**config.mk**
```make
export PLATFORM = asap7
export DESIGN_NAME = draw_one_place_send_msg
export DESIGN_NICKNAME = d
export VERILOG_FILES = /design/src/rtl/draw_one_place_send_msg_pkg.sv /design/src/rtl/draw_one_place_send_msg_first_set.sv /design/src/rtl/draw_one_place_send_msg.sv
export SDC_FILE = /design/constraint.sdc
export NUM_CORES = 1
export LEC_CHECK = 0
export ABC_AREA = 1
export BUFFER_PORTS_ARGS = -buffer_cell BUFx3_ASAP7_75t_R
export CAP_MARGIN = 20
export CELL_PAD_IN_SITES_DETAIL_PLACEMENT = 1
export CELL_PAD_IN_SITES_GLOBAL_PLACEMENT = 1
export CORE_AREA = 0.5 0.5 34 34.2
export CORNER = BC
export DETAILED_ROUTE_END_ITERATION = 7
export DIE_AREA = 0 0 34.5 34.7
export PLACE_DENSITY = 0.46
export SLEW_MARGIN = 5
export SYNTH_ARGS = -nofsm -noshare
export SYNTH_HDL_FRONTEND = slang
export SYNTH_SLANG_ARGS = --single-unit
```
**constraint.sdc**
```tcl
# times in ps, capacitances in fF
create_clock -name clk -period 600 [get_ports clk]
set_input_delay 90 -clock clk [delete_from_list [all_inputs] [get_ports clk]]
set_output_delay 90 -clock clk [all_outputs]
set_load 5 [all_outputs]
```
**src/rtl/draw_one_place_send_msg_pkg.sv**
```systemverilog
// Shared game definitions: map geometry, card codes, message types, FSM states, ctrl payload.
package draw_one_place_send_msg_pkg;

    // Board geometry: 18 columns x 8 rows of 6-bit cells, row-major.
    localparam int unsigned MAP_COLS   = 18;
    localparam int unsigned MAP_ROWS   = 8;
    localparam int unsigned CELL_W     = 6;
    localparam int unsigned MAP_CELLS  = MAP_COLS * MAP_ROWS;
    localparam int unsigned MAP_W      = MAP_CELLS * CELL_W;

    // Tile pile: two decks of 53 codes each.
    localparam int unsigned NUM_TILES  = 106;
    localparam int unsigned DECK_SIZE  = 53;
    localparam int unsigned IDX_W      = 7;

    // Hand area: two rows starting at the first hand row.
    localparam int unsigned HAND_ROWS  = 2;
    localparam int unsigned HAND_CELLS = HAND_ROWS * MAP_COLS;

    // Field widths of the ctrl message.
    localparam int unsigned BLOCK_X_W  = 5;
    localparam int unsigned BLOCK_Y_W  = 3;
    localparam int unsigned MSG_W      = 4;
    localparam int unsigned SEL_LEN_W  = 3;

    // Cell code meaning "no card" and message-type codes.
    localparam logic [CELL_W-1:0] GAME_CARD_EMPTY = 6'd54;
    localparam logic [MSG_W-1:0]  GAME_MSG_NONE   = 4'd0;
    localparam logic [MSG_W-1:0]  GAME_MSG_DRAW   = 4'd3;
    localparam int unsigned       GAME_HAND_Y0    = 6;

    // Draw-and-place controller states.
    typedef enum logic [1:0] {
        ST_IDLE       = 2'd0,
        ST_SEND       = 2'd1,
        ST_WAIT_READY = 2'd2,
        ST_DONE       = 2'd3
    } dps_state_t;

    // Interboard ctrl message payload.
    typedef struct packed {
        logic                  move_dir;
        logic [BLOCK_X_W-1:0]  block_x;
        logic [BLOCK_Y_W-1:0]  block_y;
        logic [MSG_W-1:0]      msg_type;
        logic [CELL_W-1:0]     card;
        logic [SEL_LEN_W-1:0]  sel_len;
    } ctrl_msg_t;

    // Both decks share the same code space: tile i maps to code i mod 53.
    function automatic logic [CELL_W-1:0] tile_to_card(input logic [IDX_W-1:0] idx);
        if (idx < IDX_W'(DECK_SIZE)) begin
            return CELL_W'(idx);
        end
        return CELL_W'(idx - IDX_W'(DECK_SIZE));
    endfunction

endpackage

```
**src/rtl/draw_one_place_send_msg_first_set.sv**
```systemverilog
// first_set_106: priority encoder returning the lowest set bit index of a 106-bit vector.
module first_set_106
    import draw_one_place_send_msg_pkg::*;
(
    input  logic [NUM_TILES-1:0] i_vec,
    output logic [IDX_W-1:0]     o_idx_c,
    output logic                 o_valid_c
);

    // Scan from the top down so the last hit is the lowest index.
    always_comb begin
        o_idx_c   = '0;
        o_valid_c = 1'b0;
        for (int i = NUM_TILES - 1; i >= 0; i--) begin
            if (i_vec[i]) begin
                o_idx_c   = IDX_W'(i);
                o_valid_c = 1'b1;
            end
        end
    end

endmodule

```
**src/rtl/draw_one_place_send_msg.sv**
```systemverilog
// Draw the lowest available tile, pick the first empty hand cell and send one placement message.
module draw_one_place_send_msg
    import draw_one_place_send_msg_pkg::*;
#(
    parameter logic [5:0]  CARD_EMPTY = GAME_CARD_EMPTY,
    parameter logic [3:0]  MSG_DRAW   = GAME_MSG_DRAW,
    parameter int unsigned HAND_Y0    = GAME_HAND_Y0
)
(
    input  logic                  clk,
    input  logic                  rst,
    input  logic                  interboard_rst,
    input  logic                  draw_and_place_en,
    input  logic                  inter_ready,
    input  logic [MAP_W-1:0]      map,
    input  logic [NUM_TILES-1:0]  available_card,
    output logic                  draw_and_place_done,
    output logic                  draw_and_place_ready,
    output logic                  draw_place_ctrl_en,
    output logic                  draw_place_ctrl_move_dir,
    output logic [BLOCK_X_W-1:0]  draw_place_ctrl_block_x,
    output logic [BLOCK_Y_W-1:0]  draw_place_ctrl_block_y,
    output logic [MSG_W-1:0]      draw_place_ctrl_msg_type,
    output logic [CELL_W-1:0]     draw_place_ctrl_card,
    output logic [SEL_LEN_W-1:0]  draw_place_ctrl_sel_len
);

    dps_state_t r_state;
    ctrl_msg_t  r_msg;
    logic       r_ctrl_en;
    logic       r_done;
    logic       r_ready;

    logic [NUM_TILES-1:0] w_hand_empty;
    logic [IDX_W-1:0]     w_tile_idx;
    logic                 w_tile_valid;
    logic [IDX_W-1:0]     w_cell_idx;
    logic                 w_cell_valid;
    logic                 w_cell_row1;
    logic [BLOCK_X_W-1:0] w_block_x;
    logic [BLOCK_Y_W-1:0] w_block_y;
    logic [CELL_W-1:0]    w_card;
    logic                 w_map_unused;

    // Only the hand rows feed the cell search; the rest of the board is deliberately ignored.
    assign w_map_unused = ^map;

    // Empty flags for the hand cells in scan order (first hand row, then second), zero padded.
    for (genvar j = 0; j < NUM_TILES; j++) begin : g_hand
        if (j < HAND_CELLS) begin : g_cell
            localparam int unsigned CELL = (HAND_Y0 + j / MAP_COLS) * MAP_COLS + j % MAP_COLS;
            assign w_hand_empty[j] = (map[CELL*CELL_W +: CELL_W] == CARD_EMPTY);
        end else begin : g_pad
            assign w_hand_empty[j] = 1'b0;
        end
    end

    // Lowest available tile.
    first_set_106 u_tile_search (
        .i_vec     (available_card),
        .o_idx_c   (w_tile_idx),
        .o_valid_c (w_tile_valid)
    );

    // First empty hand cell.
    first_set_106 u_cell_search (
        .i_vec     (w_hand_empty),
        .o_idx_c   (w_cell_idx),
        .o_valid_c (w_cell_valid)
    );

    // Hand-cell index to board coordinates.
    assign w_cell_row1 = (w_cell_idx >= IDX_W'(MAP_COLS));
    assign w_block_x   = w_cell_row1 ? BLOCK_X_W'(w_cell_idx - IDX_W'(MAP_COLS))
                                     : BLOCK_X_W'(w_cell_idx);
    assign w_block_y   = BLOCK_Y_W'(HAND_Y0) + {2'b00, w_cell_row1};
    assign w_card      = tile_to_card(w_tile_idx);

    // Controller FSM with registered message fields and pulses.
    always_ff @(posedge clk) begin
        if (rst || interboard_rst) begin
            r_state   <= ST_IDLE;
            r_msg     <= '0;
            r_ctrl_en <= 1'b0;
            r_done    <= 1'b0;
            r_ready   <= 1'b1;
        end else begin
            r_ctrl_en <= 1'b0;
            r_done    <= 1'b0;
            case (r_state)
                ST_IDLE: begin
                    if (draw_and_place_en) begin
                        r_ready <= 1'b0;
                        if (w_tile_valid && w_cell_valid) begin
                            r_msg <= '{move_dir: 1'b0,
                                       block_x:  w_block_x,
                                       block_y:  w_block_y,
                                       msg_type: MSG_DRAW,
                                       card:     w_card,
                                       sel_len:  SEL_LEN_W'(1)};
                            r_ctrl_en <= 1'b1;
                            r_state   <= ST_SEND;
                        end else begin
                            // Nothing to place: finish without touching the message.
                            r_done  <= 1'b1;
                            r_state <= ST_DONE;
                        end
                    end
                end
                ST_SEND: begin
                    r_state <= ST_WAIT_READY;
                end
                ST_WAIT_READY: begin
                    if (inter_ready) begin
                        r_done  <= 1'b1;
                        r_state <= ST_DONE;
                    end
                end
                ST_DONE: begin
                    r_ready <= 1'b1;
                    r_state <= ST_IDLE;
                end
                default: begin
                    r_ready <= 1'b1;
                    r_state <= ST_IDLE;
                end
            endcase
        end
    end

    assign draw_and_place_done      = r_done;
    assign draw_and_place_ready     = r_ready;
    assign draw_place_ctrl_en       = r_ctrl_en;
    assign draw_place_ctrl_move_dir = r_msg.move_dir;
    assign draw_place_ctrl_block_x  = r_msg.block_x;
    assign draw_place_ctrl_block_y  = r_msg.block_y;
    assign draw_place_ctrl_msg_type = r_msg.msg_type;
    assign draw_place_ctrl_card     = r_msg.card;
    assign draw_place_ctrl_sel_len  = r_msg.sel_len;

endmodule

```
==> impl_results.md <==
* ANT cells at 0
* Chip Width at 34.5 um
* Net load switching power at around 0.1 mW
* CP endpoint kind: flop
* Mean routed wirelength per cell at between 2 and 2.5 um
* Starting density of the core at 0.0573
* Input/output buffers at approximately 350
* Clock tree from TritonCTS: built
* Die footprint at roughly 0.0012 sq mm
* Number of synthesized register bits at 18
* Maximum number of buffers from clock root to sink at 2
* Worst reg2reg setup slack at approximately 370 ps
* Tot Pwr at between 0.2 and 0.3 mW
* DRT iter0 DRCs at between 60 and 70
* TritonCTS Buffers at 3
* First-pass GRT wire length at about 4.6 mm
* Power density cells at 2560 mW/mm^2
* Share of post-route cells with drive strength above 1 at 0.426
* Hold_ws at roughly 44 ps
* Share of total power consumed by net switching at 0.373
* CP startpoint kind: input port
* Top-level I/O count at 1000
* Cell taking the most area after synthesis: INVx1_ASAP7_75t_R
* Delay contributed by the slowest stage of the critical path at between 15 and 20 ps
* Synthesis-to-layout area growth at 66.3%
* Fin nets at slightly above 2k
* Final estimated routing congestion in global placement at 0.570
* Mean instance size in the synthesized netlist at around 0.09 sq um
* Global-route congestion overflow total at 0
* Hold buffers post-CTS at 0
* Post-Layout Cell Count at approximately 1.4k
* Buffers and inverters on the worst path at 3
* Detailed placement HPWL at ~3.2 mm
* Tmin final at between 600 and 700 ps
* Type of the most critical hold path: flop to flop
* CTS sink count at 18
* Normalized max-slew margin at 0.648
* Post-route standard cell area excluding fillers at 107 sq um
* Final worst path period share at 1.08
* Register clock-pin slew on the reported worst setup and hold paths at between 10 and 15 ps
* Fmax at 1.54 GHz
* Critical path's slowest cell: BUFx3_ASAP7_75t_R
* Overall routing resource usage at 0.0321
* Fraction of post-synthesis cell area in the top cell type by area at 0.134
* Family with the most delay on the worst path: compound AO/OA/AOI/OAI gates
* Distinct cells, synth at 31
* Root Driver: BUFx8_ASAP7_75t_R
* Crit Path Category: input port to flop
* Via count normalized by instance count at 5.33
* Height of the die at around 35 um
* Yosys warning total at 1
* Run status: finished, violations left
* Number of core rows at ~120
* Number of pins exceeding their max-slew limit in the final report at 0
* Placed standard-cell area at roughly 110 sq um
* Internal power component at about 0.17 mW
* Leakage at between 60 and 70 nW
* Clk pwr share at 0.141
* Final Hold Fails at 0
* Share of the yosys chip area belonging to registers at 0.0819
* Worst voltage drop across the vdd grid at slightly below 0.0007 V
* Worst slack after detailed placement at -103 ps
* Level count of the clock H-tree at 1
* Post-synthesis cell count at 710
* Final wirelength at around 3.3 mm
* Placed cells at 1389
* Post-route ant nets at 0
* First-pass iteration count of the detailed router at 2
* Final routed DRC violation total at 0
* Synthesized area at 64.1 sq um
* Maximum number of pins on one net before global-route repair at 16
* Failing checks: setup timing
* Final setup vio count at 6
* Transition time of the tightest slew-check pin at 113 ps
* Top FF cell, synth: DFFHQNx1_ASAP7_75t_R
* Async S/R FF share, synth at 0
* Number of max-cap violations at 0
* Vias at between 7k and 8k
* RSZ-0062 raised after global routing: yes
* CP most frequent cell: OAI21x1_ASAP7_75t_R
* Worst Path Required at roughly 620 ps
* Core region area at ~0.0011 sq mm
* Combinational share of power at 0.676
* Endpoint arrival time on the critical path at around 670 ps
* Final WS setup at -50.4 ps
* Worst Path Max Fanout at 3
* Worst Skew at roughly 0.84 ps
* Portion of total power attributed to sequential cells at 0.183
* Cells taking the most area after synthesis: INVx1_ASAP7_75t_R 13%, AOI21x1_ASAP7_75t_R 13%, OAI21x1_ASAP7_75t_R 13%, NAND2x1_ASAP7_75t_R 8.7%, DFFHQNx1_ASAP7_75t_R 8.2%
* Vias in the first global route at 8067
* Insertion delay to the later sink of the worst-skew pair at between 30 and 40 ps
[final timing paths]
check,from,to,depth (start not counted)
worst max register to register,r_state[0]$_SDFFE_PP0P_,draw_place_ctrl_card[3]$_SDFFE_PP0P_,7
worst max-delay path,available_card[103],draw_place_ctrl_card[3]$_SDFFE_PP0P_,59
worst min-delay path,draw_place_ctrl_block_x[2]$_SDFFE_PP0P_,draw_place_ctrl_block_x[2]$_SDFFE_PP0P_,1
worst min register to register,draw_place_ctrl_block_x[2]$_SDFFE_PP0P_,draw_place_ctrl_block_x[2]$_SDFFE_PP0P_,1
[power groups by stage]
stage | logic (mW) | clock network (mW) | registers, mW
2_1_floorplan | 0.0883 | 0 | 0.0512
3_3_place_gp | 0.186 | 0 | 0.0514
3_5_place_dp | 0.187 | 0 | 0.0514
4_1_cts | 0.188 | 0.0401 | 0.0501
5_1_grt | 0.195 | 0.0412 | 0.0501
6_report | 0.185 | 0.0385 | 0.0500
[kinds of logic after synthesis]
family,count (synthesis),synth area share
DFF,18,0.0819
AOI/OAI and AO/OA,223,0.387
and+or+nand+nor,251,0.371
xor gates and xnor gates,2,0.00500
buffers and inverters,215,0.154
other,1,0.000682
[metrics by stage]
step	utilization	setup TNS, ps
6_report	0.0952	-281
3_3_place_gp	0.0944	-588
2_1_floorplan	-	-247
3_5_place_dp	0.0944	-598
5_1_grt	0.0952	-489
4_1_cts	0.0951	-310
[Yosys cell counts (5+ instances only)]
master and count:
INVx1_ASAP7_75t_R 197, AOI21x1_ASAP7_75t_R 73, OAI21x1_ASAP7_75t_R 70, NAND2x1_ASAP7_75t_R 64
NOR2x1_ASAP7_75t_R 56, AO21x1_ASAP7_75t_R 36, AND3x1_ASAP7_75t_R 34, AND2x2_ASAP7_75t_R 27
OA21x2_ASAP7_75t_R 24, AND5x1_ASAP7_75t_R 21, OR5x1_ASAP7_75t_R 20, DFFHQNx1_ASAP7_75t_R 18
OA211x2_ASAP7_75t_R 14, AND4x1_ASAP7_75t_R 12, BUFx2_ASAP7_75t_R 11, OR4x1_ASAP7_75t_R 6
INVx2_ASAP7_75t_R 5, OR2x2_ASAP7_75t_R 5
[state kept, by name (all words and copies together) (netlist names)]
signal,count
draw_and_place_done,1
draw_and_place_ready,1
draw_place_ctrl_block_x,5
draw_place_ctrl_block_y,2
draw_place_ctrl_card,6
draw_place_ctrl_en,1
r_state,2
[area by class of cell]
cell class,count,area [sq um]
clock buffers,3,0.525
multi-input cells,476,48.9
inverters,204,9.26
tie cells,5,0.219
well taps,311,9.07
repair buffers,376,33.3
flip-flops and latches,18,5.25
fillers,4826,1010
[worst register-to-register path, stage by stage, from the launching register on]
cell                  delay (ps)
DFFHQNx1_ASAP7_75t_R          53
AND3x1_ASAP7_75t_R            26
INVx1_ASAP7_75t_R             12
NOR2x2_ASAP7_75t_R            22
INVx1_ASAP7_75t_R             52
AOI21x1_ASAP7_75t_R           32
OAI21x1_ASAP7_75t_R           13
AOI21x1_ASAP7_75t_R            9
[placed cells by master (no fill, tap or decap), types with 6 or more instances in the layout]
cell type	n
BUFx3_ASAP7_75t_R	373
INVx1_ASAP7_75t_R	197
AOI21x1_ASAP7_75t_R	73
OAI21x1_ASAP7_75t_R	70
NAND2x1_ASAP7_75t_R	64
NOR2x1_ASAP7_75t_R	56
AO21x1_ASAP7_75t_R	36
AND3x1_ASAP7_75t_R	34
AND2x2_ASAP7_75t_R	27
OA21x2_ASAP7_75t_R	24
AND5x1_ASAP7_75t_R	21
OR5x1_ASAP7_75t_R	20
DFFHQNx1_ASAP7_75t_R	18
OA211x2_ASAP7_75t_R	14
AND4x1_ASAP7_75t_R	12
OR4x1_ASAP7_75t_R	6
[what timing repair did]
item	in CTS	in global routing
gates resized for setup	6	0
gates cloned	0	0
endpoints found under the hold margin	0	0
setup buffers	0	1
setup endpoints to repair	6	6
pin swaps	3	2
[routing by layer]
metal | routed length [um] | GRT usage | vias to the layer above
M7 | 0 | 0 | -
M6 | 14 | 0.00149 | 6
M5 | 264 | 0.0131 | 12
M4 | 247 | 0.0114 | 243
M3 | 1400 | 0.0612 | 451
M2 | 1330 | 0.0702 | 3620
M1 | - | - | 3096
Power figures use the tool's default switching activity.
